File: src/rtl/sar_pkg.sv
// Shared types and defaults for the successive-approximation ADC controller.
package sar_pkg;
  localparam int N_BITS_DEF        = 8;
  localparam int SAMPLE_CYCLES_DEF = 2;
  localparam int CNT_W             = 8;

  typedef enum logic [1:0] {
    IDLE    = 2'd0,
    SAMPLE  = 2'd1,
    CONVERT = 2'd2,
    DONE    = 2'd3
  } sar_state_e;
endpackage

File: src/rtl/sar_ctrl_if.sv
// Control/data bundle between a conversion requester and the SAR controller.
interface sar_ctrl_if
  import sar_pkg::*;
#(
  parameter int N_BITS = N_BITS_DEF
);
  logic              start;
  logic              comp_in;
  logic              sample_en;
  logic [N_BITS-1:0] dac_code;
  logic [N_BITS-1:0] result;
  logic              valid;
  logic              busy;

  modport master (
    output start, comp_in,
    input  sample_en, dac_code, result, valid, busy
  );

  modport slave (
    input  start, comp_in,
    output sample_en, dac_code, result, valid, busy
  );
endinterface

File: src/rtl/sar_register.sv
// Bit pointer and trial code: one comparator decision per step, MSB first.
module sar_register
  import sar_pkg::*;
#(
  parameter int N_BITS = N_BITS_DEF
) (
  input  logic              clk_in,
  input  logic              rst,
  input  logic              load,
  input  logic              step,
  input  logic              comp,
  output logic [N_BITS-1:0] code,
  output logic              last
);
  localparam int PW = $clog2(N_BITS);

  logic [PW-1:0] ptr;

  // The last decision clears the code so the DAC idles at zero; the caller
  // captures the final result from the pre-clear code plus this decision.
  always_ff @(posedge clk_in) begin
    if (rst) begin
      code <= '0;
      ptr  <= '0;
    end else if (load) begin
      code             <= '0;
      code[N_BITS-1]   <= 1'b1;
      ptr              <= PW'(N_BITS - 1);
    end else if (step) begin
      if (ptr == '0) begin
        code <= '0;
      end else begin
        code[ptr]        <= comp;
        code[ptr - 1'b1] <= 1'b1;
        ptr              <= ptr - 1'b1;
      end
    end
  end

  assign last = (ptr == '0);
endmodule

File: src/rtl/sar_ctrl.sv
// SAR ADC sequencer: track window, N_BITS binary-search decisions, result strobe.
module sar_ctrl
  import sar_pkg::*;
#(
  parameter int N_BITS        = N_BITS_DEF,
  parameter int SAMPLE_CYCLES = SAMPLE_CYCLES_DEF
) (
  input logic       clk_in,
  input logic       rst,
  sar_ctrl_if.slave bus
);
  sar_state_e        state;
  logic [CNT_W-1:0]  cnt;
  logic              sample_en_q;
  logic [N_BITS-1:0] result_q;
  logic              valid_q;
  logic              busy_q;
  logic [N_BITS-1:0] code;
  logic              last;
  logic              load;
  logic              step;
  logic              sample_end;

  assign sample_end = (cnt == CNT_W'(SAMPLE_CYCLES - 1));
  assign load       = (state == SAMPLE) && sample_end;
  assign step       = (state == CONVERT);

  sar_register #(.N_BITS(N_BITS)) u_reg (
    .clk_in (clk_in),
    .rst    (rst),
    .load   (load),
    .step   (step),
    .comp   (bus.comp_in),
    .code   (code),
    .last   (last)
  );

  always_ff @(posedge clk_in) begin
    if (rst) begin
      state       <= IDLE;
      cnt         <= '0;
      sample_en_q <= 1'b0;
      result_q    <= '0;
      valid_q     <= 1'b0;
      busy_q      <= 1'b0;
    end else begin
      valid_q <= 1'b0;
      case (state)
        IDLE: begin
          cnt <= '0;
          if (bus.start) begin
            state       <= SAMPLE;
            sample_en_q <= 1'b1;
            busy_q      <= 1'b1;
          end
        end
        SAMPLE: begin
          if (sample_end) begin
            state       <= CONVERT;
            sample_en_q <= 1'b0;
            cnt         <= '0;
          end else begin
            cnt <= cnt + 1'b1;
          end
        end
        CONVERT: begin
          // Bit 0 decision lands straight in the result; no further trial bit.
          if (last) begin
            state    <= DONE;
            busy_q   <= 1'b0;
            valid_q  <= 1'b1;
            result_q <= {code[N_BITS-1:1], bus.comp_in};
          end
        end
        DONE: begin
          state <= IDLE;
        end
        default: state <= IDLE;
      endcase
    end
  end

  assign bus.sample_en = sample_en_q;
  assign bus.dac_code  = code;
  assign bus.result    = result_q;
  assign bus.valid     = valid_q;
  assign bus.busy      = busy_q;
endmodule

File: src/flat_wrapper.sv
// flat-port wrapper written by rule: the top's interface ports become plain ports
module sar_ctrl_flat import sar_pkg::*;
#(
  parameter int N_BITS        = N_BITS_DEF,
  parameter int SAMPLE_CYCLES = SAMPLE_CYCLES_DEF
)
  (clk_in, rst, bus_start, bus_comp_in, bus_sample_en, bus_dac_code, bus_result, bus_valid, bus_busy);
  sar_ctrl_if #(.N_BITS(N_BITS)) bus_i ();
  input logic clk_in;
  input logic rst;
  input wire logic [$bits(bus_i.start)-1:0] bus_start;
  input wire logic [$bits(bus_i.comp_in)-1:0] bus_comp_in;
  output wire logic [$bits(bus_i.sample_en)-1:0] bus_sample_en;
  output wire logic [$bits(bus_i.dac_code)-1:0] bus_dac_code;
  output wire logic [$bits(bus_i.result)-1:0] bus_result;
  output wire logic [$bits(bus_i.valid)-1:0] bus_valid;
  output wire logic [$bits(bus_i.busy)-1:0] bus_busy;
  assign bus_i.start = bus_start;
  assign bus_i.comp_in = bus_comp_in;
  assign bus_sample_en = bus_i.sample_en;
  assign bus_dac_code = bus_i.dac_code;
  assign bus_result = bus_i.result;
  assign bus_valid = bus_i.valid;
  assign bus_busy = bus_i.busy;
  sar_ctrl #(.N_BITS(N_BITS), .SAMPLE_CYCLES(SAMPLE_CYCLES)) u_core (.clk_in(clk_in), .rst(rst), .bus(bus_i));
endmodule
File: config.mk
export PLATFORM = asap7
export DESIGN_NAME = sar_ctrl_flat
export DESIGN_NICKNAME = d
export VERILOG_FILES = /design/src/rtl/sar_pkg.sv /design/src/rtl/sar_ctrl_if.sv /design/src/rtl/sar_register.sv /design/src/rtl/sar_ctrl.sv /design/src/flat_wrapper.sv
export SDC_FILE = /design/constraint.sdc
export NUM_CORES = 1
export LEC_CHECK = 0
export BUFFER_PORTS_ARGS = -buffer_cell BUFx2_ASAP7_75t_R
export CORE_MARGIN = 1.5
export CORE_UTILIZATION = 60
export CORNER = TC
export DETAILED_ROUTE_END_ITERATION = 6
export PLACE_DENSITY = 0.83
export SETUP_SLACK_MARGIN = 10.0
export SLEW_MARGIN = 25
export SYNTH_ARGS = -nofsm -noshare
export SYNTH_HDL_FRONTEND = slang
export SYNTH_SLANG_ARGS = --single-unit
File: constraint.sdc
# times in ps, capacitances in fF
create_clock -name clk_in -period 500 [get_ports clk_in]
set_clock_uncertainty 15 [all_clocks]
set_input_delay 100 -clock clk_in [delete_from_list [all_inputs] [get_ports clk_in]]
set_output_delay 100 -clock clk_in [all_outputs]
set_load 5 [all_outputs]
; Word level (Yosys, flattened, before mapping)
; Cells that the tools add are included.
; Widths: inputs -> output; s select.
[totals]
out_inout_bits = 19
ff_bits = 32
wordCells = 63
[classes]
order_cmp = 4
addsub = 2
n_eq_ne = 8
n_reduce_logical = 15
muxes = 23
n_bitwise = 2
[ops]
columns = cell, count
row1 = $mux 8, 4
row2 = $pmux 8 s2, 1
row3 = $mux 3, 3
row4 = $reduce_and 3->1, 3
row5 = $add 8x1->8 const B, 1
row6 = $bwmux 8, 1
row7 = $eq 8x1->1 const B, 1
row8 = $lt 3x4->1 const B, 2
row9 = $or 8x8->8, 1
row10 = $pmux 2 s4, 1
row11 = $demux 1 s3, 2
row12 = $ge 3x1->1 const B, 2
row13 = $mux 1, 6
row14 = $mux 2, 3
row15 = $reduce_bool 2->1, 3
row16 = $eq 2x2->1 const B, 2
row17 = $ne 2x1->1 const B, 2
row18 = $ne 2x2->1 const B, 2
row19 = $pmux 1 s2, 2
row20 = $reduce_and 2->1, 2
row21 = $reduce_or 2->1, 2
row22 = $logic_and 1x1->1, 3
row23 = $logic_not 3->1, 1
row24 = $sub 3x1->3 const B, 1
row25 = other kinds (3), 3

; Depth between registers and ports, before layout
; Gate-level depths: netlist (run 1).
[depth]
depth_word = 9
mapped_depth = 7
mapped_depth_nobuf = 4

; Hierarchy
; From an unflattened synthesis (run 1), not the netlist that was laid out.
[hier_totals]
cells_unflattened = 199
hier_area_um2 = 24.976
[by_module_without_submodules]
columns = module, n_inst, cells_per_inst, area_each_um2
row1 = sar_ctrl, 1, 116, 15.207
row2 = sar_register, 1, 83, 9.769

; Worst setup path after synthesis (run 1)
; Ideal clock, no wire load.
[synth_timing]
kind = reg2reg
start = register u_core.cnt[0]
end = register u_core.cnt[7]
path_slack_ps = 255.7
setup_ps = 21.4
arrival_ps = 207.9
synth_period_minus_slack_ps = 244.3
stages_incl_launch_ff = 6
cell_sequence = DFFHQNx1 BUFx3 OR4x1 OR5x1 OR3x1 OAI21x1
[synth_between]
elab_chain_cells = 3
word_cells_on_any_way = 4
[synth_rtl]
columns = item, line_no
row1 = "start, declared", sar_ctrl.sv:13  ; logic [CNT_W-1:0] cnt;
row2 = "start signal, assigned", sar_ctrl.sv:63  ; cnt <= cnt + 1'b1;
row3 = $add 8x1->8 / $eq 8x1->1 (equally long branches), "sar_ctrl.sv:63, sar_ctrl.sv:24"
row4 = $mux 8 (*), sar_ctrl.sv:58  ; if (sample_end) begin
row5 = $pmux 8 s2 (*), sar_ctrl.sv:48  ; case (state)
; Every way passes the cells marked *; elsewhere a longest branch is shown, timed or not.
; A chain may end at the register's enable or synchronous reset.

; Worst setup path after layout (run 1)
[layout_timing]
start = register u_core.state[1]
end = register u_core.result_q[6], in the netlist u_core.bus.result[6]
[layout_between]
elab_chain_cells = 2
[layout_rtl]
columns = item, line_no
row1 = "start, declared", sar_ctrl.sv:12  ; sar_state_e state;
row2 = "start signal, assigned", sar_ctrl.sv:40  ; state <= IDLE;
row3 = "start signal, assigned", sar_ctrl.sv:52  ; state <= SAMPLE;
row4 = "start signal, assigned", sar_ctrl.sv:59  ; state <= CONVERT;
row5 = $eq 2x2->1, sar_ctrl.sv:48
row6 = $reduce_and 2->1 (no line), n/a
row7 = "end signal, assigned", sar_ctrl.sv:72  ; result_q <= {code[N_BITS-1:1], bus.comp_in};
row8 = "end, declared", sar_ctrl.sv:15  ; logic [N_BITS-1:0] result_q;
; Every way passes these cells.

==> metrics.md, run 1 <==
| Metric | Value |
|---|---|
| Antenna Cells | 0 |
| Utilization after layout | 0.6808 |
| Grt ovf | 0 |
| Number of setup violations in the final report | 0 |
| CP Data Required Time | 533 ps |
| Area used by sequential logic in the layout | 9.331 µm² |
| Detailed-routing iteration count for the pre-antenna-repair pass | 3 |
| Sequential cell area fraction in the yosys report | 0.3860 |
| M4 routing resource usage after global routing | 0.02655 |
| I/O pin count | 23 |
| Internal Power | 116.5 µW |
| Timing startpoint of the critical path | u_core.state[1]$_SDFFE_PP0P_ |
| Power Density | 5880 nW/µm² |
| Critical path's top delay family | simple AND/OR/NAND/NOR gates |
| Design Power | 157.1 µW |
| Tightest Pin Transition | 131.6 ps |
| Synth Instances | 197 |
| Element type at the critical path start | flip-flop |
| Number of vias per cell | 6.467 |
| Tightest slew margin relative to the limit | 0.5888 |
| Starting density of the core | 0.6161 |
| Number of buffers created by CTS | 5 |
| Fraction of layout instances using a drive strength above 1 | 0.2791 |
| Max stage delay cell, worst path | DFFHQNx1 |
| Start point of the worst hold path | u_core.cnt[7]$_SDFFE_PP0P_ |
| Maximum fanout encountered on the critical timing path | 17 |
| Sw Share | 0.2582 |
| Global-route usage over all layers | 0.06194 |
| Fillers | 233 |
| FF-to-FF Start | u_core.state[1]$_SDFFE_PP0P_ |
| Width of the chip | 9.347 µm |
| Count of cell instances traversed by the critical path | 4 |
| RSZ-0062 raised after global routing | no |
| RR Endpoint | u_core.bus.result[6]$_SDFFE_PP0P_ |
| Most numerous cell in the Yosys netlist | INVx1 |
| CP max stage delay | 96 ps |
| Top cells by area, synth | DFFHQNx1, NAND2x1, INVx1 |
| Area of the multi-input gates | 12.10 µm² |
| Class of the most critical hold timing path | flip-flop to flip-flop |
| Count of antenna-violating nets left after detailed routing | 0 |
| Logic depth of the worst register-to-register path | 4 |
| Predominant post-synthesis flop cell | DFFHQNx1 |
| Grt M2 use | 0.1386 |
| Port Buffers | 22 |
| Number of remaining DRC errors | 0 |
| Pin count of the biggest net entering global routing | 18 |
| Post-synth top area share | 0.3860 |
| Category of the worst setup path capture point | flip-flop |
| Core Box Area | 39.23 µm² |
| Final weighted congestion in routability-driven placement | 0.4983 |
| # H-tree levels | 2 |
| Quantity of gates resized following cts | 0 |
| Layout Nets | 218 |
| TNS Setup | 0 ps |
| Number of hold-repair buffers added at the cts stage | 0 |
| Worst setup path endpoint | u_core.bus.result[6]$_SDFFE_PP0P_ |
| Combined buffer and inverter count along the critical path | 1 |
| Outcome | finished, final reports clean |
| Post-Syn Area | 24.17 µm² |
| Net switching component of the power | 40.56 µW |
| Die Outline Area | 87.37 µm² |
| Clock power frac | 0.359 |
| First-pass GRT wire length | 713 µm |
| Final setup margin | 167.7 ps |
| Worst skew pair latency | 52 ps |
| Series of cell instances along the critical path | INVx1, AND3x1, NAND2x1, OA211x2 |
| Shortest period the worst path allows | 332.3 ps |
| Routed len/inst | 1.586 µm |
| Buffers from clock root to sink, at most | 2 |
| Path type of the worst setup path | flip-flop to flip-flop |
| Cell chosen for the clock root | BUFx2 |
| Number of global-route vias before repair | 1586 |
| Static Leakage | 0.02521 µW |
| Clock transition time at the flip-flop clock pins of the worst setup and hold paths | 33 ps |
| Chip Height | 9.347 µm |
| Fraction of registers with async set/reset | 0 |
| Number of design-rule violations left by the first detailed-router iteration | 57 |
| Final Hold Violating Endpoints | 0 |
| Final Routed Wirelength | 414 µm |
| Post-placement setup slack | 167.3 ps |
| Fmax achieved | 3.010 GHz |
| Area growth from synthesis to layout | 10.49% |
| Count of warnings emitted by yosys | 1 |
| Maximum vdd drop | 2.100 mV |
| Routed vias | 1688 |
| Crit path arrival time | 365 ps |
| Syn Nets | 201 |
| Part of the power in combinational logic | 0.125 |
| Count of cell types in the netlist | 27 |
| Synthesized area divided by synthesized cell count | 0.1227 µm² |
| HPWL after DPL | 317.7 µm |
| Number of cell rows | 23 |
| M3 Resource Use GR | 0.1169 |
| Max-slew violation count | 0 |
| Seq pwr share | 0.516 |
| Number of violations of the max-capacitance limit | 0 |
| Setup fix buffers added after clock tree synthesis | 0 |
| Worst setup slack for register-to-register paths | 168 ps |
| Most common library cells after synthesis | INVx1, DFFHQNx1, NAND2x1, AO21x1, AND3x1 |
| Cell taking the most area after synthesis | DFFHQNx1 |
| # clock sinks | 32 |
| Number of register bits inferred by synthesis | 32 |
| Fin crit share | 0.6645 |
| Most utilized layer in the global route result | M2 |
| TritonCTS clock tree | done |
## cells in the final DEF, fill, tap and decap left out, types with 5 or more instances in the layout
| cell type | instances |
|---|---|
| INVx1 | 33 |
| DFFHQNx1 | 32 |
| BUFx2 | 27 |
| NAND2x1 | 19 |
| AO21x1 | 15 |
| AND3x1 | 12 |
| OA21x2 | 10 |
| AOI21x1 | 9 |
| OA211x2 | 9 |
| AND4x1 | 7 |
| AND2x2 | 5 |
| OAI21x1 | 5 |
| NOR2x1 | 5 |
| OR3x1 | 5 |
## state kept, by name, summed over array words and instances (netlist names)
name and count:
u_core.bus.busy 1, u_core.bus.result 8, u_core.bus.sample_en 1, u_core.bus.valid 1
u_core.cnt 8, u_core.state 2, u_core.u_reg.code 8, u_core.u_reg.ptr 3
## worst reg2reg max path: stages (launching register included)
cell and delay, ps:
DFFHQNx1 96, INVx1 67, AND3x1 92, NAND2x1 19
OA211x2 40
## power by group through the flow
stage,combinational (µW),sequential (µW),clock [µW]
final,19.6,81.1,56.3
after global routing,20.6,81.3,58.5
after CTS,19.7,81.1,56.7
after detailed placement,19.6,84.5,0
after global placement,19.5,84.4,0
after floorplan,19.7,82.4,0
## stage by stage
step	cells	hold WS [ps]	cell area (µm²)
floorplan	197	37.26	24.17
global placement	253	39.12	25.82
detailed placement	253	39.88	25.82
CTS	261	39.95	26.71
global route	261	43.88	26.71
finish	261	40.66	26.71
## per-layer routing
metal / share of wire / routed length, µm
M2: 0.38 / 159
M3: 0.48 / 200
M4: 0.094 / 39
M5: 0.034 / 14
M6: 0 / 0
M7: 0 / 0
## cell families (layout without fill, tap and decap cells)
family,Yosys count,count (layout),synth area share
flops,32,32,0.3860
buf+inv,45,63,0.1134
compound gates,54,54,0.2455
simple gates,66,66,0.2551
## layout make-up
cell class / count / area share
well taps: 46 / 0.05022
clock buffers: 8 / 0.03330
flip-flops and latches: 32 / 0.3493
repair buffers: 22 / 0.06004
multi-input cells: 120 / 0.4531
inverters: 33 / 0.05404
## worst min path at each step
| stage | to | slack, ps | cells after the start |
|---|---|---|---|
| 2_1_floorplan | u_core.cnt[7]$_SDFFE_PP0P_ | 37 | 1 |
| 3_3_place_gp | u_core.cnt[7]$_SDFFE_PP0P_ | 39 | 1 |
| 3_5_place_dp | u_core.cnt[7]$_SDFFE_PP0P_ | 40 | 1 |
| 4_1_cts | u_core.cnt[7]$_SDFFE_PP0P_ | 40 | 1 |
| 5_1_grt | u_core.cnt[7]$_SDFFE_PP0P_ | 44 | 1 |
| 6_report | u_core.cnt[7]$_SDFFE_PP0P_ | 41 | 1 |
Note: power is estimated with default switching activity, not from simulation.
==> run 2: changes to the inputs <==
- CORE_UTILIZATION: 60 -> 52
- PLACE_DENSITY: 0.83 -> 0.77
- clock period: 500 -> 280 ps (I/O delays scaled with it)
==> run 2 against run 1 <==
Flip-flop and latch count stayed put. Hold slack got worse by 21 ps. Highest routed layer unchanged. Utilization decreased by 5.6 points. First-iteration DRC count fell by 7.0%. Clock power rose by 81%. Worst setup slack lost 140 ps. Combinational power increased by 110%. Largest power group unchanged.
==> metrics.md, run 2 (synthesis gave the netlist of run 1 again) <==
| Metric | Value |
|---|---|
| Outcome | finished, final reports clean (unchanged) |
| TritonCTS clock tree | done (unchanged) |
| Element type at the critical path start | flip-flop (unchanged) |
| Instance count along the most critical hold path | 3 (was 1) |
| Area growth from synthesis to layout | 13.99% (was 10.49%) |
| FF-to-FF Start | u_core.cnt[1]$_SDFFE_PP0P_ (was u_core.state[1]$_SDFFE_PP0P_) |
| Detailed-routing iteration count for the pre-antenna-repair pass | 3 (unchanged) |
| Global-route usage over all layers | 0.05662 (was 0.06194) |
| I/O pin count | 23 (unchanged) |
| RSZ-0062 raised after global routing | no (unchanged) |
| Width of the chip | 9.818 µm (was 9.347 µm) |
| Max stage delay cell, worst path | DFFHQNx1 (unchanged) |
| Number of setup violations in the final report | 0 (unchanged) |
| Final setup margin | 28.43 ps (was 167.7 ps) |
| Fmax achieved | 3.975 GHz (was 3.010 GHz) |
| Fin crit share | 0.8985 (was 0.6645) |
| Power Density | 10320 nW/µm² (was 5880 nW/µm²) |
| Pin count of the biggest net entering global routing | 18 (unchanged) |
| Timing startpoint of the critical path | u_core.cnt[1]$_SDFFE_PP0P_ (was u_core.state[1]$_SDFFE_PP0P_) |
| Routed length on M2 | 172 µm (was 159 µm) |
| Setup fix buffers added after clock tree synthesis | 0 (unchanged) |
| Crit path arrival time | 275 ps (was 365 ps) |
| Class of the most critical hold timing path | input pin to flip-flop (was flip-flop to flip-flop) |
| Die Outline Area | 96.39 µm² (was 87.37 µm²) |
| Number of remaining DRC errors | 0 (unchanged) |
| Routed len/inst | 1.588 µm (was 1.586 µm) |
| CP max stage delay | 73 ps (was 96 ps) |
| Buffers from clock root to sink, at most | 2 (unchanged) |
| Clock transition time at the flip-flop clock pins of the worst setup and hold paths | 32 ps (was 33 ps) |
| # clock sinks | 32 (unchanged) |
| Number of violations of the max-capacitance limit | 0 (unchanged) |
| Hold Path End | u_core.cnt[7]$_SDFFE_PP0P_ (unchanged) |
| Number of design-rule violations left by the first detailed-router iteration | 53 (was 57) |
| HPWL after DPL | 327.7 µm (was 317.7 µm) |
| Category of the worst setup path capture point | flip-flop (unchanged) |
| Static Leakage | 0.02671 µW (was 0.02521 µW) |
| Core Box Area | 44.09 µm² (was 39.23 µm²) |
| Number of hold-repair buffers added at the cts stage | 0 (unchanged) |
| M4 routed WL | 36 µm (was 39 µm) |
| Port Buffers | 22 (unchanged) |
| Utilization after layout | 0.6250 (was 0.6808) |
| Logic depth of the worst register-to-register path | 4 (unchanged) |
| Number of buffers created by CTS | 5 (unchanged) |
| Grt ovf | 0 (unchanged) |
| Number of vias per cell | 6.518 (was 6.467) |
| Detail Route M3 WL | 213 µm (was 200 µm) |
| Routed vias | 1773 (was 1688) |
| # H-tree levels | 2 (unchanged) |
| Post-placement setup slack | 32.24 ps (was 167.3 ps) |
| Tightest slew margin relative to the limit | 0.7071 (was 0.5888) |
| First-pass GRT wire length | 718 µm (was 713 µm) |
| Quantity of gates resized following cts | 0 (unchanged) |
| Worst setup slack for register-to-register paths | 28 ps (was 168 ps) |
| Count of antenna-violating nets left after detailed routing | 0 (unchanged) |
| Tightest Pin Transition | 93.71 ps (was 131.6 ps) |
| Combined buffer and inverter count along the critical path | 0 (was 1) |
| Final Hold Violating Endpoints | 0 (unchanged) |
| Most used cells in the layout excluding fill and tap cells | INVx1, DFFHQNx1, BUFx2, NAND2x1, AO21x1 (unchanged) |
| Worst skew pair latency | 52 ps (about the same) |
| Final weighted congestion in routability-driven placement | 0.4890 (was 0.4983) |
| TNS Setup | 0 ps (unchanged) |
| Critical path's top delay family | simple AND/OR/NAND/NOR gates (unchanged) |
| Cell chosen for the clock root | BUFx2 (unchanged) |
| Maximum vdd drop | 2.141 mV (was 2.100 mV) |
| Chip Height | 9.818 µm (was 9.347 µm) |
| Max-slew violation count | 0 (unchanged) |
| Series of cell instances along the critical path | OR4x1, OR5x1, OR3x1, OAI21x1 (was INVx1, AND3x1, NAND2x1, OA211x2) |
| CP Data Required Time | 303 ps (was 533 ps) |
| RR Endpoint | u_core.cnt[7]$_SDFFE_PP0P_ (was u_core.bus.result[6]$_SDFFE_PP0P_) |
| Starting density of the core | 0.5483 (was 0.6161) |
| Fraction of layout instances using a drive strength above 1 | 0.3080 (was 0.2791) |
| Most common library cell in the layout ignoring fill and taps | INVx1 (unchanged) |
| Shortest period the worst path allows | 251.6 ps (was 332.3 ps) |
| Start point of the worst hold path | rst (was u_core.cnt[7]$_SDFFE_PP0P_) |
| Layout Nets | 227 (was 218) |
| Maximum fanout encountered on the critical timing path | 6 (was 17) |
| Antenna Cells | 0 (unchanged) |
| Number of global-route vias before repair | 1623 (was 1586) |
| Path type of the worst setup path | flip-flop to flip-flop (unchanged) |
| Number of cell rows | 24 (was 23) |
| Final Routed Wirelength | 432 µm (was 414 µm) |
run 2: area by class of cell:
| cell class | instances | area [µm²] |
|---|---|---|
| inverter | 33 | 1.443 |
| multi-input combinational | 120 | 12.10 |
| timing repair buffer | 31 | 2.391 |
| sequential | 32 | 9.331 |
| fill | 240 | 16.53 |
| tap | 48 | 1.400 |
| clock buffer | 8 | 0.8894 |
run 2: power breakdown:
part / leakage (µW) / internal, µW / switching (µW)
combinational: 0.0186 / 16.3 / 25.1
sequential: 0.00704 / 140 / 1.66
clock: 0.00109 / 54.3 / 47.5
total: 0.0267 / 210 / 74.2
run 2: worst max path at each step:
stage                                            end  depth (start not counted)  slack, ps
after global placement    u_core.cnt[7]$_SDFFE_PP0P_                          4         36
after detailed placement  u_core.cnt[7]$_SDFFE_PP0P_                          4         32
after floorplan           u_core.cnt[7]$_SDFFE_PP0P_                          5         36
final                     u_core.cnt[7]$_SDFFE_PP0P_                          4         28
after global routing                 bus_dac_code[5]                          2         23
after CTS                 u_core.cnt[7]$_SDFFE_PP0P_                          4         30
run 2: layer usage:
metal | share of wire | GRT usage
M2 | 0.40 | 0.1182
M3 | 0.49 | 0.1120
M4 | 0.083 | 0.02523
M5 | 0.023 | 0.01968
M6 | 0 | 0
M7 | 0 | 0
run 2: worst reg2reg max path, stage by stage, from the launching register on:
cell and delay [ps]:
DFFHQNx1 73, OR4x1 49, OR5x1 55, OR3x1 36, OAI21x1 10
run 2: through the flow:
step	hold slack, ps	area, µm²	total power [µW]	cells
after floorplan	37.26	24.17	182.4	197
after global placement	39.91	26.67	188.1	264
after detailed placement	41.52	26.67	188.7	264
after CTS	18.63	27.56	285.1	272
after global routing	17.44	27.56	291.3	272
final	19.82	27.56	284.4	272
==> run 3: changes to the inputs <==
- CORE_UTILIZATION: 52 -> 60
- PLACE_DENSITY: 0.77 -> 0.83
- clock period: 280 -> 310 ps (I/O delays scaled with it)
==> run 3 against run 2 <==
Critical path depth unchanged. Critical endpoint is now u_core.bus.result[5]$_SDFFE_PP0P_. Hold slack better by 5.6 ps. Global-route usage up 0.29 points. Utilization up 6.7 points. Clock power down 12%. Flip-flop and latch count unchanged. Largest power group unchanged.
==> metrics.md, run 3 (synthesis gave the netlist of run 1 again) <==
| Metric | Value |
|---|---|
| Area growth from synthesis to layout | 12.30% (was 13.99%) |
| Setup fix buffers added after clock tree synthesis | 0 (unchanged) |
| Non-filler cells, final | 266 (was 272) |
| Worst skew pair latency | 51 ps (was 52 ps) |
| Routed vias | 1755 (was 1773) |
| RSZ-0062 raised after global routing | no (unchanged) |
| Final weighted congestion in routability-driven placement | 0.5021 (was 0.4890) |
| Area of the multi-input gates | 12.10 µm² (unchanged) |
| # H-tree levels | 2 (unchanged) |
| Routed len/inst | 1.556 µm (was 1.588 µm) |
| # clock sinks | 32 (unchanged) |
| TNS Setup | 0 ps (unchanged) |
| Layout Nets | 223 (was 227) |
| M4 routed WL | 41 µm (was 36 µm) |
| Pin count of the biggest net entering global routing | 18 (unchanged) |
| Most used cells in the layout excluding fill and tap cells | INVx1, DFFHQNx1, BUFx2, NAND2x1, AO21x1 (unchanged) |
| Cell chosen for the clock root | BUFx2 (unchanged) |
| Tightest Pin Transition | 130.7 ps (was 93.71 ps) |
| Final Hold Violating Endpoints | 0 (unchanged) |
| HPWL after DPL | 318.1 µm (was 327.7 µm) |
| Number of global-route vias before repair | 1595 (was 1623) |
| Number of setup violations in the final report | 0 (unchanged) |
| Hold Path End | u_core.state[0]$_SDFFE_PP0P_ (was u_core.cnt[7]$_SDFFE_PP0P_) |
| Instance count along the most critical hold path | 2 (was 3) |
| Antenna Cells | 0 (unchanged) |
| Fin crit share | 0.8658 (was 0.8985) |
| Number of hold-repair buffers added at the cts stage | 0 (unchanged) |
| Most common library cell in the layout ignoring fill and taps | INVx1 (unchanged) |
| I/O pin count | 23 (unchanged) |
| Maximum fanout encountered on the critical timing path | 17 (was 6) |
| Detail Route M3 WL | 200 µm (was 213 µm) |
| Utilization after layout | 0.6919 (was 0.6250) |
| Logic depth of the worst register-to-register path | 4 (unchanged) |
| Power Density | 9350 nW/µm² (was 10320 nW/µm²) |
| Tightest slew margin relative to the limit | 0.5917 (was 0.7071) |
| TritonCTS clock tree | done (unchanged) |
| Fraction of layout instances using a drive strength above 1 | 0.2955 (was 0.3080) |
| Number of cell rows | 23 (was 24) |
| Start point of the worst hold path | rst (unchanged) |
| Grt ovf | 0 (unchanged) |
| CP Data Required Time | 342 ps (was 303 ps) |
| Class of the most critical hold timing path | input pin to flip-flop (unchanged) |
| Path type of the worst setup path | flip-flop to flip-flop (unchanged) |
| Number of design-rule violations left by the first detailed-router iteration | 88 (was 53) |
| Buffers from clock root to sink, at most | 2 (unchanged) |
| Core Box Area | 39.23 µm² (was 44.09 µm²) |
| Category of the worst setup path capture point | flip-flop (unchanged) |
| Final Instance Area | 27.15 µm² (was 27.56 µm²) |
| Port Buffers | 22 (unchanged) |
| Post-place instance area | 26.26 µm² (was 26.67 µm²) |
| Area used by sequential logic in the layout | 9.331 µm² (unchanged) |
| FF-to-FF Start | u_core.state[1]$_SDFFE_PP0P_ (was u_core.cnt[1]$_SDFFE_PP0P_) |
| Routed length on M2 | 161 µm (was 172 µm) |
| Maximum vdd drop | 3.389 mV (was 2.141 mV) |
| Number of vias per cell | 6.598 (was 6.518) |
| Width of the chip | 9.347 µm (was 9.818 µm) |
| Fillers | 216 (was 240) |
| Quantity of gates resized following cts | 0 (unchanged) |
| Die Outline Area | 87.37 µm² (was 96.39 µm²) |
| Starting density of the core | 0.6161 (was 0.5483) |
| Fmax achieved | 3.726 GHz (was 3.975 GHz) |
| Shortest period the worst path allows | 268.4 ps (was 251.6 ps) |
| Clock transition time at the flip-flop clock pins of the worst setup and hold paths | 30 ps (was 32 ps) |
| Number of buffers created by CTS | 5 (unchanged) |
| First-pass GRT wire length | 690 µm (was 718 µm) |
| Worst setup slack for register-to-register paths | 42 ps (was 28 ps) |
| Crit path arrival time | 300 ps (was 275 ps) |
| Chip Height | 9.347 µm (was 9.818 µm) |
| Detailed-routing iteration count for the pre-antenna-repair pass | 2 (was 3) |
| Outcome | finished, final reports clean (unchanged) |
| RR Endpoint | u_core.bus.result[5]$_SDFFE_PP0P_ (was u_core.cnt[7]$_SDFFE_PP0P_) |
| Cell total after placement | 258 (was 264) |
| Element type at the critical path start | flip-flop (unchanged) |
| Number of violations of the max-capacitance limit | 0 (unchanged) |
| Max-slew violation count | 0 (unchanged) |
| Number of remaining DRC errors | 0 (unchanged) |
| Final Routed Wirelength | 414 µm (was 432 µm) |
| Count of antenna-violating nets left after detailed routing | 0 (unchanged) |
| Static Leakage | 0.02613 µW (was 0.02671 µW) |
| Global-route usage over all layers | 0.05954 (was 0.05662) |
==> run 3: cell types whose count changed in the layout (fill, tap and decap cells not counted) <==
cell / before / now
BUFx3: 9 / 5
==> run 3: final cells by class <==
type | instances | share of cell area
tap | 46 | 0.04941
timing repair buffer | 27 | 0.07519
inverter | 33 | 0.05317
clock buffer | 8 | 0.03276
sequential | 32 | 0.3437
multi-input combinational | 120 | 0.4458
==> run 3: metrics by stage <==
step / setup slack (ps) / hold WS [ps] / total power (µW)
after floorplan: 65.70 / 37.26 / 164.7
after global placement: 49.98 / 40.69 / 168.7
after detailed placement: 43.66 / 41.83 / 169.2
after CTS: 43.72 / 25.04 / 255.2
after global routing: 30.86 / 24.03 / 259.5
final: 41.61 / 25.46 / 253.8
==> run 3: critical path, cell delays in order (launching register included) <==
cell,delay [ps]
DFFHQNx1,57
INVx1,42
AND3x1,90
NAND2x1,18
OA211x2,40
==> run 3: how the worst max path moves through the flow <==
stage	from	end	slack (ps)	cells past startpoint
floorplan	u_core.cnt[0]$_SDFFE_PP0P_	u_core.cnt[7]$_SDFFE_PP0P_	66	5
global placement	u_core.state[1]$_SDFFE_PP0P_	u_core.bus.result[6]$_SDFFE_PP0P_	50	3
detailed placement	u_core.state[1]$_SDFFE_PP0P_	u_core.bus.result[6]$_SDFFE_PP0P_	44	3
CTS	u_core.state[1]$_SDFFE_PP0P_	u_core.bus.result[6]$_SDFFE_PP0P_	44	3
global route	u_core.state[1]$_SDFFE_PP0P_	u_core.bus.result[4]$_SDFFE_PP0P_	31	3
finish	u_core.state[1]$_SDFFE_PP0P_	u_core.bus.result[5]$_SDFFE_PP0P_	42	4
==> run 3: where the power goes <==
group / leakage [µW] / internal, µW / switching [µW]
Combinational: 0.0180 / 13.7 / 22.0
Clock: 0.00109 / 49.1 / 40.9
Sequential: 0.00704 / 126 / 1.97
==> run 3: per-layer routing <==
layer,vias up,part of all wire,global-route usage
M7,-,0,0
M6,0,0,0
M5,0,0.024,0.01594
M4,11,0.099,0.02329
M3,114,0.48,0.1180
M2,918,0.39,0.1319
M1,712,-,-
